<file path="src/rtl/btn_debounce.sv">
// Multi-channel push-button debouncer with synchronizer, edge pulses and
// long-press (hold) detection. Every channel owns its own synchronizer,
// FSM, debounce counter and hold counter.
//
//   state     | meaning
//   STABLE_LO | accepted level is 0, input quiet
//   PEND_HI   | input reads 1, counting toward acceptance of a press
//   STABLE_HI | accepted level is 1, hold timer running
//   PEND_LO   | input reads 0, counting toward acceptance of a release
module btn_debounce #(
    parameter int N_CH            = 4,
    parameter int SYNC_STAGES     = 2,
    parameter int DEBOUNCE_CYCLES = 1000000,
    parameter int HOLD_CYCLES     = 100000000
) (
    input  logic            sysClk,
    input  logic            sysRstb,
    input  logic [N_CH-1:0] btnIn,
    output logic [N_CH-1:0] btnLevel,
    output logic [N_CH-1:0] btnRise,
    output logic [N_CH-1:0] btnFall,
    output logic [N_CH-1:0] btnHold
);

    localparam int MAX_C = (DEBOUNCE_CYCLES > HOLD_CYCLES) ? DEBOUNCE_CYCLES : HOLD_CYCLES;
    localparam int CW    = $clog2(MAX_C + 1);

    // The sample that enters a pending state is sample 1 with the counter at 0,
    // so acceptance happens on the sample where the counter already holds D-2.
    localparam logic [CW-1:0] DB_TC    = CW'((DEBOUNCE_CYCLES >= 2) ? DEBOUNCE_CYCLES - 2 : 0);
    localparam logic [CW-1:0] HOLD_TC  = CW'((HOLD_CYCLES >= 1) ? HOLD_CYCLES - 1 : 0);
    localparam logic [CW-1:0] HOLD_MAX = CW'(HOLD_CYCLES);

    typedef enum logic [1:0] {
        STABLE_LO = 2'd0,
        PEND_HI   = 2'd1,
        STABLE_HI = 2'd2,
        PEND_LO   = 2'd3
    } state_t;

    for (genvar i = 0; i < N_CH; i++) begin : g_ch
        logic [SYNC_STAGES-1:0] sync_q;
        logic                   s;
        state_t                 state_q, state_d;
        logic [CW-1:0]          deb_q, deb_d;
        logic [CW-1:0]          hold_q, hold_d;
        logic                   level_q, level_d;
        logic                   rise_q, rise_d;
        logic                   fall_q, fall_d;
        logic                   hevt_q, hevt_d;

        assign s = sync_q[SYNC_STAGES-1];

        // Synchronizer chain for the raw asynchronous input.
        always_ff @(posedge sysClk or negedge sysRstb) begin
            if (!sysRstb) sync_q <= '0;
            else          sync_q <= {sync_q[SYNC_STAGES-2:0], btnIn[i]};
        end

        // State, counters and registered outputs.
        always_ff @(posedge sysClk or negedge sysRstb) begin
            if (!sysRstb) begin
                state_q <= STABLE_LO;
                deb_q   <= '0;
                hold_q  <= '0;
                level_q <= 1'b0;
                rise_q  <= 1'b0;
                fall_q  <= 1'b0;
                hevt_q  <= 1'b0;
            end else begin
                state_q <= state_d;
                deb_q   <= deb_d;
                hold_q  <= hold_d;
                level_q <= level_d;
                rise_q  <= rise_d;
                fall_q  <= fall_d;
                hevt_q  <= hevt_d;
            end
        end

        // Next-state, counter and pulse decode.
        always_comb begin
            state_d = state_q;
            deb_d   = deb_q;
            hold_d  = hold_q;
            level_d = level_q;
            rise_d  = 1'b0;
            fall_d  = 1'b0;
            hevt_d  = 1'b0;

            // Hold timing keeps running through a pending release so that a
            // rejected release does not restart it; it saturates at HOLD_MAX,
            // which also limits the hold pulse to one per press.
            if ((state_q == STABLE_HI || state_q == PEND_LO) &&
                (HOLD_CYCLES > 0) && (hold_q != HOLD_MAX)) begin
                hold_d = hold_q + CW'(1);
                hevt_d = (hold_q == HOLD_TC);
            end

            case (state_q)
                STABLE_LO: begin
                    hold_d = '0;
                    if (s) begin
                        deb_d = '0;
                        if (DEBOUNCE_CYCLES == 1) begin
                            state_d = STABLE_HI;
                            level_d = 1'b1;
                            rise_d  = 1'b1;
                        end else begin
                            state_d = PEND_HI;
                        end
                    end
                end
                PEND_HI: begin
                    if (!s) begin
                        state_d = STABLE_LO;
                        deb_d   = '0;
                    end else if (deb_q == DB_TC) begin
                        state_d = STABLE_HI;
                        deb_d   = '0;
                        hold_d  = '0;
                        level_d = 1'b1;
                        rise_d  = 1'b1;
                    end else begin
                        deb_d = deb_q + CW'(1);
                    end
                end
                STABLE_HI: begin
                    if (!s) begin
                        deb_d = '0;
                        if (DEBOUNCE_CYCLES == 1) begin
                            state_d = STABLE_LO;
                            hold_d  = '0;
                            level_d = 1'b0;
                            fall_d  = 1'b1;
                            hevt_d  = 1'b0;
                        end else begin
                            state_d = PEND_LO;
                        end
                    end
                end
                PEND_LO: begin
                    if (s) begin
                        state_d = STABLE_HI;
                        deb_d   = '0;
                    end else if (deb_q == DB_TC) begin
                        // Release wins over a coincident hold so pulses stay exclusive.
                        state_d = STABLE_LO;
                        deb_d   = '0;
                        hold_d  = '0;
                        level_d = 1'b0;
                        fall_d  = 1'b1;
                        hevt_d  = 1'b0;
                    end else begin
                        deb_d = deb_q + CW'(1);
                    end
                end
                default: begin
                    state_d = STABLE_LO;
                    deb_d   = '0;
                    hold_d  = '0;
                    level_d = 1'b0;
                end
            endcase
        end

        assign btnLevel[i] = level_q;
        assign btnRise[i]  = rise_q;
        assign btnFall[i]  = fall_q;
        assign btnHold[i]  = hevt_q;
    end

endmodule

</file>
<file path="config.mk">
export PLATFORM = ihp-sg13g2
export DESIGN_NAME = btn_debounce
export DESIGN_NICKNAME = d
export VERILOG_FILES = /design/src/rtl/btn_debounce.sv
export SDC_FILE = /design/constraint.sdc
export NUM_CORES = 1
export LEC_CHECK = 0
export CORE_UTILIZATION = 30
export CTS_BUF_LIST = sg13g2_buf_8 sg13g2_buf_16
export CTS_CLUSTER_DIAMETER = 60
export DETAILED_ROUTE_END_ITERATION = 10
export DONT_BUFFER_PORTS = 1
export GPL_TIMING_DRIVEN = 0
export PLACE_DENSITY = 0.42
export SYNTH_ARGS = -nofsm -noshare
export SYNTH_HDL_FRONTEND = slang
export SYNTH_SLANG_ARGS = --single-unit
</file>
<file path="constraint.sdc">
create_clock -name sysClk -period 1.6 [get_ports sysClk]
set_input_delay 0.08 -clock sysClk [delete_from_list [all_inputs] [get_ports sysClk]]
set_output_delay 0.08 -clock sysClk [all_outputs]
set_load 0.02 [all_outputs]
</file>
# Yosys cells after proc, flatten, opt, wreduce, memory -nomap -nowiden
# Cells that the tools add are included.
# op_classes
add_sub_neg,8
multipliers,0
n_div,0
magnitude_cmp,0
eq_ne,56
n_shift,0
muxes,128
bitwise,0
reduce_logical,28
# ops
cell,n
2-to-1 mux 27 bit,36
one-hot mux 27 bit (4 select lines),4
one-hot mux 27 bit (3 select lines),4
"adder 27 x 1 -> 27 bit, second input constant",8
"== test 27 x 20 -> 1 bit, second input constant",4
"== test 27 bit, second input constant",4
"inequality test 27 bit, second input constant",4
2-to-1 mux 1 bit,52
2-to-1 mux 2 bit,24
"inequality test 2 bit, second input constant",20
one-hot mux 2 bit (4 select lines),4
AND reduction 5 bit,4
"== test 2 bit, second input constant",8
AND reduction 4 bit,4
"inequality test 3 x 2 -> 1 bit, second input constant",4
"inequality test 3 bit, second input constant",4
"== test 2 x 1 -> 1 bit, second input constant",4
logical NOT 2 bit,4
"inequality test 2 x 1 -> 1 bit, second input constant",4
one-hot mux 1 bit (2 select lines),4
AND reduction 2 bit,4
nonzero test 2 bit,4
logical AND 1 bit,4
logical OR 1 bit,4
# word_totals
reg_bits,248
latch_bits,0
mem_bits_rw,0
rom_bits,0
input_bits,6
out_inout_bits,16
word_cells,252
memories,0

# Logic depth before layout (Yosys ltp)
# Gate-level depths: netlist of run 1.
# logic_depth
depth_word,7
mapped_depth,9
depth_no_buf,5

# Worst setup path after synthesis of run 1
# No wires, ideal clock.
# synth_timing
kind,register -> register
startpoint,register g_ch[0].deb_q[16]
endpoint,register g_ch[0].hold_q[22]
setup_ps,117
arrival_ps,1195
required_ps,1483
setup_slack_ps,288
path_stages_with_launch,10
n_path_buf,4
synth_period_minus_slack_ps,1312
cell_sequence,dfrbpq_1 -> buf_8 -> nand4_1 -> or4_1 -> buf_4 -> nor3_2 -> a221oi_1 -> buf_4 -> buf_16 -> and2_1
# synth_via
elab_chain_len,4
word_cells_on_any_way,5
classes_between,eq/ne (1); mux (4)
# synth_lines
item,line_no,rtl
"start, declared",45,"logic [CW-1:0] deb_q, deb_d;"
"start signal, assigned",64,deb_q <= '0;
"start signal, assigned",72,deb_q <= deb_d;
== test 27 x 20 -> 1 bit (*),"118, 146",
2-to-1 mux 27 bit (*),"118, 146",
2-to-1 mux 27 bit (on tied branches),"143, 115",
one-hot mux 27 bit (3 select lines) (*),100,case (state_q)
named net g_ch[0].hold_d[22],46,"logic [CW-1:0] hold_q, hold_d;"
"end signal, assigned",73,hold_q <= hold_d;
"end, declared",46,
# Mark *: on every way through the listed nets, which the timed path passes. The rest lies on a longest branch.
# A chain may end at the register's enable or synchronous reset.

# Worst setup path in the final report of run 1
# layout_timing
startpoint,register g_ch[0].deb_q[6]
endpoint,register g_ch[0].hevt_q
# layout_via
elab_chain_len,4
# layout_lines
item,line_no,rtl
== test 27 x 20 -> 1 bit,146,end else if (deb_q == DB_TC) begin
2-to-1 mux 1 bit,146,
2-to-1 mux 1 bit,143,if (s) begin
2-to-1 mux 1 bit,100,
named net g_ch[0].hevt_d,50,"logic hevt_q, hevt_d;"
"end signal, assigned",77,hevt_q <= hevt_d;
"end, declared",50,
# The timed path passes the listed nets, and every way through them passes these cells.

==> results of run 1 <==
==> where the power goes <==
part	total, uW	switching, uW	internal (uW)
clock network	8240	2440	5790
logic	393	224	168
registers	8510	35.7	8470
total	17100	2700	14400
==> cell usage in the layout, fill, tap and decap left out, drive strengths merged <==
cell type / instances
buf: 342
dfrbpq: 248
nor2: 143
nand3: 140
nand2: 107
nand4: 105
inv: 94
o21ai: 83
and2: 76
xnor2: 75
nor4: 67
xor2: 62
nor3: 37
a21oi: 33
a22oi: 25
and3: 22
or4: 21
and4: 20
or3: 18
nand2b: 15
nand3b: 11
nor2b: 11
dlygate4sd3: 10
a21o: 9
or2: 6
mux2: 4
a221oi: 2
==> worst reg2reg max path: cells and delay by family, from the launching register on <==
family                 cells  stage delay, ns
AND/OR/NAND/NOR            5            0.76
buffers and inverters      6            0.51
flip-flops                 1            0.16
==> cell families after synthesis <==
group | share of synthesized area, %
AO/OA/AOI/OAI | 5.793
multiplexers | 0.2866
AND/OR/NAND/NOR | 30.20
flip-flops | 47.98
buffers and inverters | 7.882
XOR/XNOR | 7.854
==> worst paths after layout <==
check / from / endpoint / slack (ns) / cells after the start
max: g_ch[0].deb_q[6]$_DFFE_PN0P_ / g_ch[0].hevt_q$_DFF_PN0_ / 0.05 / 11
min: sysRstb / g_ch[1].hold_q[4]$_DFF_PN0_ / -0.05 / 0
max reg2reg: g_ch[0].deb_q[6]$_DFFE_PN0P_ / g_ch[0].hevt_q$_DFF_PN0_ / 0.05 / 11
min reg2reg: g_ch[1].sync_q[0]$_DFF_PN0_ / g_ch[1].sync_q[1]$_DFF_PN0_ / 0.19 / 0
max in group asynchronous: sysRstb / g_ch[1].hold_q[7]$_DFF_PN0_ / 1.21 / 1
min in group sysClk: g_ch[1].sync_q[0]$_DFF_PN0_ / g_ch[1].sync_q[1]$_DFF_PN0_ / 0.19 / 0
==> per-stage QoR <==
stage                     std cells  cell area, um^2  util, %  setup TNS, ns
after CTS                      1752            29200    35.06              0
after floorplan                1579            25320        -              0
after detailed placement       1635            25730    30.89         -35.31
after global placement         1579            25320    30.40         -2.165
after global routing           1786            29750    35.72        -0.3405
final                          1786            29750    35.72              0
==> metal layers <==
layer   track usage (%)  part of all wire (%)
Metal2            13.60                    53
Metal3            9.762                    46
Metal4          0.06019                   1.5
Metal5                0                 0.015
==> state kept, by name, summed over array words and instances (netlist names) <==
register / cells
g_ch.deb_q: 108
g_ch.level_q: 4
g_ch.sync_q: 8
g_ch.hevt_q: 4
g_ch.fall_q: 4
g_ch.rise_q: 4
g_ch.state_q: 8
g_ch.hold_q: 108
==> what timing repair did <==
action / 4_1_cts / 5_1_grt
setup buffers: 19 / 39
hold buffers: 8 / 2
pin swaps: 13 / 33
resized for setup: 35 / 50
endpoints found under the hold margin: 5 / 1
endpoints found under the setup margin: 148 / 144
==> cell type report <==
type                            count  area, um^2
Fill cell                        5283       53540
Sequential cell                   248       12160
Multi-Input combinational cell   1092       11350
Clock buffer                       67        2865
Buffer                            161        1562
Timing Repair Buffer              124        1252
Inverter                           71       386.5
Clock inverter                     23       174.2
==> impl_metrics.yaml, run 1 <==
route:
  dr_wl_metal3_mm: 21.39
  drc: 0
  dr.pass1.iters: 4
  drt_iter0_drc: 487
  wl_metal2_mm: 24.45
  route.metal4.wl_um: 720
  antenna_left: 0
  avgRoutedWirePerCell_um: 26.08
  wirelength_mm: 46.57
  avgViaCountPerCell: 6.384
  vias: 11402
yosys:
  synth_nets: 1585
  ys_warn_count: 1
  yosysMostFrequentCell: "dfrbpq_1"
  ys_types: 33
  synth_ff_type: "dfrbpq_1"
  yosys-top-cells-count: "248 x dfrbpq_1, 143 x nor2_1, 140 x nand3_1, 107 x nand2_1, 105 x nand4_1"
  syn_area_per_cell_um2: 16.04
  synthCells: 1579
  ys_ff_latch: 248
  synth_area_leader_cell: "dfrbpq_1"
  yosys-top-cells-area: "dfrbpq_1 48%, nand3_1 5.0%, nand4_1 4.5%, xnor2_1 4.3%, nor2_1 4.1%"
  synth_top_area_share_pct: 47.98
  syn-cell-area_um2: 25320
  synth-seq-area-share_pct: 47.98
sta:
  fin_crit_ns: 1.548
  grt_setup_unrepaired: "true"
  slew_headroom_pct: 82.77
  worst-slew-pin-transition_ns: 0.4321
  period_share_pct: 96.76
  slew_violations: 0
  whs_ns: -0.04600
  final-hold-violation-count: 50
  fin_skew_ns: 0.007599
  fmax_ghz: 0.6459
  setup_slack_ns: 0.05180
  drv_fanout: 0
  finalSetupViolations: 0
floorplan:
  core_um2: 83290
  die_x_um: 325.5
  io_pins: 22
  die_area_um2: 106000
  row_count: 76
  die_h_um: 325.5
  taps: 0
  start_util_pct: 30.40
setup_path:
  critPathMaxFanout: 7
  crit_type: "reg2reg"
  start_kind: "register"
  path_cells: "buf_4 > nor4_2 > nand4_1 > buf_2 > buf_1 > buf_1 > buf_1 > buf_1 > nor4_2 > and2_1 > nor3_1"
  worstPathRequired_ns: 1.75
  critPathBufInv: 6
  arrival_ns: 1.70
  crit_family: "simple AND/OR/NAND/NOR gates"
  path_common_cell: "buf_1"
  cp-end-kind: "register"
  crit_slowest_cell: "nor4_2"
  worst_path_largest_cell_delay_ns: 0.21
clock_tree:
  cts_tree: "built"
  worstSkewPairLatency_ns: 0.28
  htreeDepth: 3
  clock_sinks: 248
  numCtsBuffers: 54
  clk_pin_slew_ns: 0.02
  clockBufferDepth: 3
  root_buffer: "buf_16"
layout:
  final_layout_size_suffix_gt1_share_pct: 13.33
  final_nets: 1758
  syn2layout_area_growth_pct: 17.49
  n_antenna_cell: 0
status:
  violations: "hold timing"
  status: "complete, but fails checks"
pwr:
  totalPowerFinal_uw: 17130
  powerDensity_nw_per_um2: 575.9
  vdd_drop_max_mv: 8.841
  p_leak_uw: 3.517
placed_design:
  pre_cts_ws_ns: -0.5186
  dp_hpwl_mm: 30.47
  gp_congestion: 0.4538
  numPortBuffers: 0
global_routing:
  grt_pass1_vias: 11730
  grt_max_degree: 246
  grt_pass1_wl_mm: 75.40
  overflow: 0
  antenna_found_initial: 0
  grt_usage_pct: 5.769
min_path:
  hold_class: "in2async"
run:
  max-cap-violations: 0
Power figures use the tool's default switching activity.
==> inputs of run 2 (changes only) <==
--- a/config.mk
+++ b/config.mk
@@ -5,13 +5,14 @@
 export SDC_FILE = /design/constraint.sdc
 export NUM_CORES = 1
 export LEC_CHECK = 0
+export CELL_PAD_IN_SITES_DETAIL_PLACEMENT = 1
+export CELL_PAD_IN_SITES_GLOBAL_PLACEMENT = 1
 export CORE_UTILIZATION = 30
 export CTS_BUF_LIST = sg13g2_buf_8 sg13g2_buf_16
 export CTS_CLUSTER_DIAMETER = 60
 export DETAILED_ROUTE_END_ITERATION = 10
 export DONT_BUFFER_PORTS = 1
-export GPL_TIMING_DRIVEN = 0
-export PLACE_DENSITY = 0.42
+export PLACE_DENSITY = 0.5
 export SYNTH_ARGS = -nofsm -noshare
 export SYNTH_HDL_FRONTEND = slang
 export SYNTH_SLANG_ARGS = --single-unit
==> run 2 against run 1 <==
Against the previous run:
- the flow still finishes with violations (hold timing)
- non-clock buffer count decreased by 125
- critical path depth down 6
- hold slack got worse by 0.015 ns
- via count is 3.9% lower
- die area stayed put
- final cell count fell by 7.0%
- sequential cell count is the same
- first-iteration DRC count is 16% lower
- clock skew rose by 0.0037 ns
- power decreased by 1.2%
- critical endpoint is now g_ch[0].hold_q[24]$_DFF_PN0_
- largest power group unchanged
==> impl_metrics.yaml, run 2 (synthesis results as in run 1) <==
sta:
  slew_violations: 0
  finalSetupViolations: 0
  fmax_ghz: 0.6775
  fin_skew_ns: 0.01129
  fin_crit_ns: 1.476
  final-hold-violation-count: 19
  finalSetupTns_ns: 0
  grt_setup_unrepaired: "false"
  worst-slew-pin-transition_ns: 0.4848
  period_share_pct: 92.26
  slew_headroom_pct: 80.66
  whs_ns: -0.06065
  drv_fanout: 0
floorplan:
  die_area_um2: 106000
  start_util_pct: 30.40
  io_pins: 22
  taps: 0
  die_h_um: 325.5
  row_count: 76
  die_x_um: 325.5
  core_um2: 83290
pwr:
  vdd_drop_max_mv: 6.624
  p_switching_uw: 2661
  powerDensity_nw_per_um2: 602.5
  intPower_uw: 14270
  p_leak_uw: 3.463
  power_frac_seq_pct: 50.3
  swShare_pct: 15.71
  combPwrFrac_pct: 1.7
  pwr-share-clk_pct: 48.0
route:
  dr_wl_metal3_mm: 21.01
  dr.pass1.iters: 4
  vias: 10962
  highest_layer: "Metal4"
  wl_metal2_mm: 24.17
  antenna_left: 0
  route.metal4.wl_um: 293
  drc: 0
  avgRoutedWirePerCell_um: 27.38
  drt_iter0_drc: 408
  avgViaCountPerCell: 6.600
  wirelength_mm: 45.47
layout:
  n_antenna_cell: 0
  final_layout_size_suffix_gt1_share_pct: 7.586
  final_nets: 1633
  mostFrequentLayoutCells: "248 x dfrbpq_1, 142 x nor2_1, 140 x nand3_1, 126 x buf_1, 107 x nand2_1"
  largestRegisters: "g_ch.deb_q (108), g_ch.hold_q (108)"
  final_common_cell: "dfrbpq_1"
  stdcell_area_um2: 28100
  syn2layout_area_growth_pct: 10.98
placed_design:
  numPortBuffers: 0
  dp_hpwl_mm: 30.78
  placedInstanceArea_um2: 24960
  gp_congestion: 0.4513
clock_tree:
  cts_tree: "built"
  clockBufferDepth: 3
  numCtsBuffers: 54
  htreeDepth: 3
  worstSkewPairLatency_ns: 0.28
  clk_pin_slew_ns: 0.02
  clock_sinks: 248
  root_buffer: "buf_16"
global_routing:
  grt_pass1_wl_mm: 76.00
  grt_pass1_vias: 12025
  grt_usage_pct: 5.729
  antenna_found_initial: 0
  grt_max_degree: 249
  overflow: 0
setup_path:
  worstPathRequired_ns: 1.76
  start_kind: "register"
  arrival_ns: 1.64
  crit_type: "reg2reg"
  critPathMaxFanout: 8
  cp-end-kind: "register"
min_path:
  hold_class: "in2async"
run:
  max-cap-violations: 0
status:
  status: "complete, but fails checks"
  violations: "hold timing"
-- run 2: cell types whose count changed in the layout (fill, tap and decap cells not counted), sizes merged --
cell         previous run  this run
buf                   342       221
dlygate4sd3            10         4
inv                    94        96
-- run 2: per-layer routing --
metal | global-route usage (%) | up-vias
Metal1 | - | 5783
Metal2 | 13.68 | 5129
Metal3 | 9.604 | 50
Metal4 | 0 | 0
Metal5 | 0 | -
-- run 2: stage by stage --
stage          total power (uW)  cells  util, %  hold slack [ns]  worst slack, ns
2_1_floorplan              8797   1579        -           0.1122           0.2879
3_3_place_gp               8873   1560    29.97           0.1124          0.07781
3_5_place_dp               8878   1560    29.97           0.1124          0.06265
4_1_cts                   17070   1654    33.63        0.0005264          0.04016
5_1_grt                   17380   1661    33.74         0.002030         0.004473
6_report                  16930   1661    33.74         -0.06065           0.1239
-- run 2: layout make-up --
class | count | area, um^2
flip-flops and latches | 248 | 12150
repair buffers | 160 | 1386
inverters | 71 | 386.5
fillers | 5822 | 55190
multi-input cells | 1092 | 11200
clock buffers | 65 | 2818
clock inverters | 25 | 165.1
-- run 2: final timing paths --
kind	slack (ns)	startpoint	to	cells past startpoint
max reg2reg	0.12	g_ch[0].hold_q[3]$_DFF_PN0_	g_ch[0].hold_q[24]$_DFF_PN0_	5
min	-0.06	sysRstb	g_ch[1].hold_q[15]$_DFF_PN0_	0
min reg2reg	0.19	g_ch[3].sync_q[0]$_DFF_PN0_	g_ch[3].sync_q[1]$_DFF_PN0_	0
max	0.12	g_ch[0].hold_q[3]$_DFF_PN0_	g_ch[0].hold_q[24]$_DFF_PN0_	5
min in group sysClk	0.19	g_ch[3].sync_q[0]$_DFF_PN0_	g_ch[3].sync_q[1]$_DFF_PN0_	0
max in group asynchronous	1.48	sysRstb	g_ch[2].state_q[0]$_DFFE_PN0P_	0
-- run 2: power groups by stage --
| stage | combinational (uW) | clock (uW) | sequential (uW) |
|---|---|---|---|
| 6_report | 293 | 8120 | 8520 |
| 3_5_place_dp | 288 | 0 | 8590 |
| 5_1_grt | 334 | 8520 | 8530 |
| 3_3_place_gp | 286 | 0 | 8590 |
| 2_1_floorplan | 238 | 0 | 8560 |
| 4_1_cts | 296 | 8250 | 8520 |
-- run 2: critical path, cell delays in order, from the launching register on --
cell and delay [ns]:
dfrbpq_1 0.22, nand4_1 0.29, or4_1 0.39, nor4_1 0.22, xor2_1 0.15, and2_1 0.10
-- run 2: timing repair --
action / 4_1_cts / 5_1_grt
gates resized for setup: 0 / 3
hold endpoints to repair: 4 / 0
hold buffers: 4 / 0
endpoints found under the setup margin: 0 / 41
setup buffers: 0 / 7
==> inputs of run 3 (changes only) <==
--- a/config.mk
+++ b/config.mk
@@ -5,6 +5,7 @@
 export SDC_FILE = /design/constraint.sdc
 export NUM_CORES = 1
 export LEC_CHECK = 0
+export ABC_AREA = 1
 export CELL_PAD_IN_SITES_DETAIL_PLACEMENT = 1
 export CELL_PAD_IN_SITES_GLOBAL_PLACEMENT = 1
 export CORE_UTILIZATION = 30
@@ -12,7 +13,7 @@
 export CTS_CLUSTER_DIAMETER = 60
 export DETAILED_ROUTE_END_ITERATION = 10
 export DONT_BUFFER_PORTS = 1
-export PLACE_DENSITY = 0.5
+export PLACE_DENSITY = 0.51
 export SYNTH_ARGS = -nofsm -noshare
 export SYNTH_HDL_FRONTEND = slang
 export SYNTH_SLANG_ARGS = --single-unit
==> constraint.sdc (replaced) <==
create_clock -name sysClk -period 1.67 [get_ports sysClk]
set_input_delay 0.0835 -clock sysClk [delete_from_list [all_inputs] [get_ports sysClk]]
set_output_delay 0.0835 -clock sysClk [all_outputs]
set_load 0.02 [all_outputs]
==> run 3 against run 2 <==
Against the previous run:
- the flow finishes with violations (hold timing, setup timing)
- area after synthesis is 13% lower
- critical path depth increased by 25
- register-to-register slack worse by 0.81 ns
- sequential cell count unchanged
- die area shrank 11%
- routed wire length increased by 8.5%
- sequential power shrank 2.6%
- worst setup slack worse by 0.81 ns
- combinational power increased to 3.0 times the previous value
- via count increased by 7.8%
- critical path type unchanged
- critical endpoint is now g_ch[0].deb_q[7]$_DFFE_PN0P_
- highest routed layer unchanged
==> impl_metrics.yaml, run 3 <==
status:
  status: "complete, but fails checks"
  violations: "hold timing, setup timing"
setup_path:
  arrival_ns: 2.57
  critPathMaxFanout: 2
  crit_type: "reg2reg"
  start_kind: "register"
  cp-end-kind: "register"
  worst_path_largest_cell_delay_ns: 0.18
  path_common_cell: "buf_1"
  worstPathRequired_ns: 1.88
  crit_slowest_cell: "dfrbpq_2"
yosys:
  synthCells: 1474
  ys_warn_count: 1
  yosysMostFrequentCell: "nor2_1"
  synth_ff_type: "dfrbpq_1"
  synth-seq-area-share_pct: 54.95
  yosys-top-cells-area: "dfrbpq_1 55%, nor2_1 8.8%, nor3_1 6.7%, inv_1 5.7%, nand2_1 4.1%"
  synth_nets: 1480
  ys_types: 30
  synth_top_area_share_pct: 54.95
  syn-cell-area_um2: 22110
  ys_ff_latch: 248
  synth_area_leader_cell: "dfrbpq_1"
  yosys-top-cells-count: "268 x nor2_1, 248 x dfrbpq_1, 232 x inv_1, 164 x nor3_1, 125 x nand2_1"
  syn_area_per_cell_um2: 15.00
global_routing:
  grt_usage_pct: 7.236
  grt_pass1_wl_mm: 84.02
  grt_max_degree: 233
  grt_pass1_vias: 13642
  antenna_found_initial: 0
  overflow: 0
route:
  avgViaCountPerCell: 5.322
  drc: 0
  wl_metal2_mm: 28.21
  dr_wl_metal3_mm: 20.74
  route.metal4.wl_um: 387
  avgRoutedWirePerCell_um: 22.23
  dr.pass1.iters: 4
  vias: 11814
  antenna_left: 0
  wirelength_mm: 49.34
  drt_iter0_drc: 456
layout:
  n_antenna_cell: 0
  final_nets: 2188
  mostFrequentLayoutCells: "565 x buf_1, 227 x dfrbpq_1, 186 x inv_1, 178 x nor2_1, 113 x nor2_2"
  final_common_cell: "buf_1"
  final_util_pct: 43.46
  final_layout_size_suffix_gt1_share_pct: 26.62
  syn2layout_area_growth_pct: 43.06
  num-fill-cells: 5142
  largestRegisters: "g_ch.deb_q (108), g_ch.hold_q (108)"
sta:
  fin_skew_ns: 0.01553
  period_share_pct: 141.1
  drv_fanout: 0
  final-hold-violation-count: 45
  whs_ns: -0.1040
  slew_headroom_pct: 85.51
  fmax_ghz: 0.4244
  setup_slack_ns: -0.6865
  worst-slew-pin-transition_ns: 0.3632
  finalSetupViolations: 100
  slew_violations: 0
  fin_crit_ns: 2.356
  grt_setup_unrepaired: "true"
clock_tree:
  worstSkewPairLatency_ns: 0.34
  clock_sinks: 248
  htreeDepth: 3
  clockBufferDepth: 3
  numCtsBuffers: 50
  root_buffer: "buf_8"
  cts_tree: "built"
  clk_pin_slew_ns: 0.03
floorplan:
  die_h_um: 306.5
  die_area_um2: 93920
  io_pins: 22
  die_x_um: 306.5
  core_um2: 72780
  taps: 0
  start_util_pct: 30.38
  row_count: 71
pwr:
  intPower_uw: 13420
  powerDensity_nw_per_um2: 515.6
  p_switching_uw: 2889
  p_leak_uw: 2.554
  pwr-share-clk_pct: 43.8
  vdd_drop_max_mv: 11.61
  combPwrFrac_pct: 5.3
  power_frac_seq_pct: 50.9
  swShare_pct: 17.71
placed_design:
  gp_congestion: 0.4527
  pre_cts_ws_ns: -0.5080
  dp_hpwl_mm: 30.30
  numPortBuffers: 0
min_path:
  hold_class: "in2async"
run:
  max-cap-violations: 0
[run 3: stage by stage]
step	power [uW]	setup TNS [ns]	area, um^2	std cells
after floorplan	8879	-13.03	22460	1474
after global placement	9134	-19.87	25070	1832
after detailed placement	9149	-23.36	25070	1832
after CTS	16390	-33.58	31500	2356
after global routing	16840	-53.95	31630	2220
final	16310	-31.89	31630	2220
[run 3: area by class of cell]
type | instances | area [um^2] | area share (%)
clock inverters | 27 | 181.4 | 0.5737
flip-flops and latches | 248 | 12190 | 38.53
clock buffers | 63 | 2553 | 8.071
multi-input cells | 939 | 9426 | 29.80
inverters | 246 | 1524 | 4.819
repair buffers | 697 | 5757 | 18.20
[run 3: what timing repair did]
| item | in CTS | in global routing |
|---|---|---|
| resized for setup | 129 | 273 |
| hold buffers | 6 | 1 |
| setup buffers | 456 | 151 |
| endpoints found under the hold margin | 21 | 1 |
| pin swaps | 73 | 116 |
| endpoints found under the setup margin | 93 | 151 |
[run 3: critical path, delay by kind of cell (launching register included)]
kind,cells,cell delay [ns]
buf+inv,23,1.54
compound gates,1,0.05
simple gates,6,0.46
flops,1,0.18
[run 3: power groups by stage]
stage	clock (uW)	combinational [uW]	sequential (uW)
after global placement	0	778	8360
after CTS	7260	838	8290
after detailed placement	0	786	8360
after floorplan	0	518	8360
final	7140	865	8300
after global routing	7530	989	8320
[run 3: worst paths after layout]
check | from | end | slack, ns | cells past startpoint
max | g_ch[0].deb_q[0]$_DFFE_PN0P_ | g_ch[0].deb_q[7]$_DFFE_PN0P_ | -0.69 | 30
min | sysRstb | g_ch[3].hevt_q$_DFF_PN0_ | -0.10 | 0
max reg2reg | g_ch[0].deb_q[0]$_DFFE_PN0P_ | g_ch[0].deb_q[7]$_DFFE_PN0P_ | -0.69 | 30
min reg2reg | g_ch[1].sync_q[0]$_DFF_PN0_ | g_ch[1].sync_q[1]$_DFF_PN0_ | 0.19 | 0
max in group asynchronous | sysRstb | g_ch[3].deb_q[1]$_DFFE_PN0P_ | 0.76 | 3
min in group sysClk | btnIn[0] | g_ch[0].sync_q[0]$_DFF_PN0_ | 0.14 | 1
[run 3: metal layers]
layer   track usage (%)  up-vias  share of wire, %
Metal1                -     6455                 -
Metal2            18.54     5303                57
Metal3            11.01       56                42
Metal4           0.1356        0              0.78
Metal5                0        -                 0
[run 3: cell families after synthesis]
family	after synthesis	share of synthesized area, %
simple gates	806	31.55
buf+inv	287	7.747
flops	248	54.95
compound gates	128	5.425
xor+xnor	5	0.3283
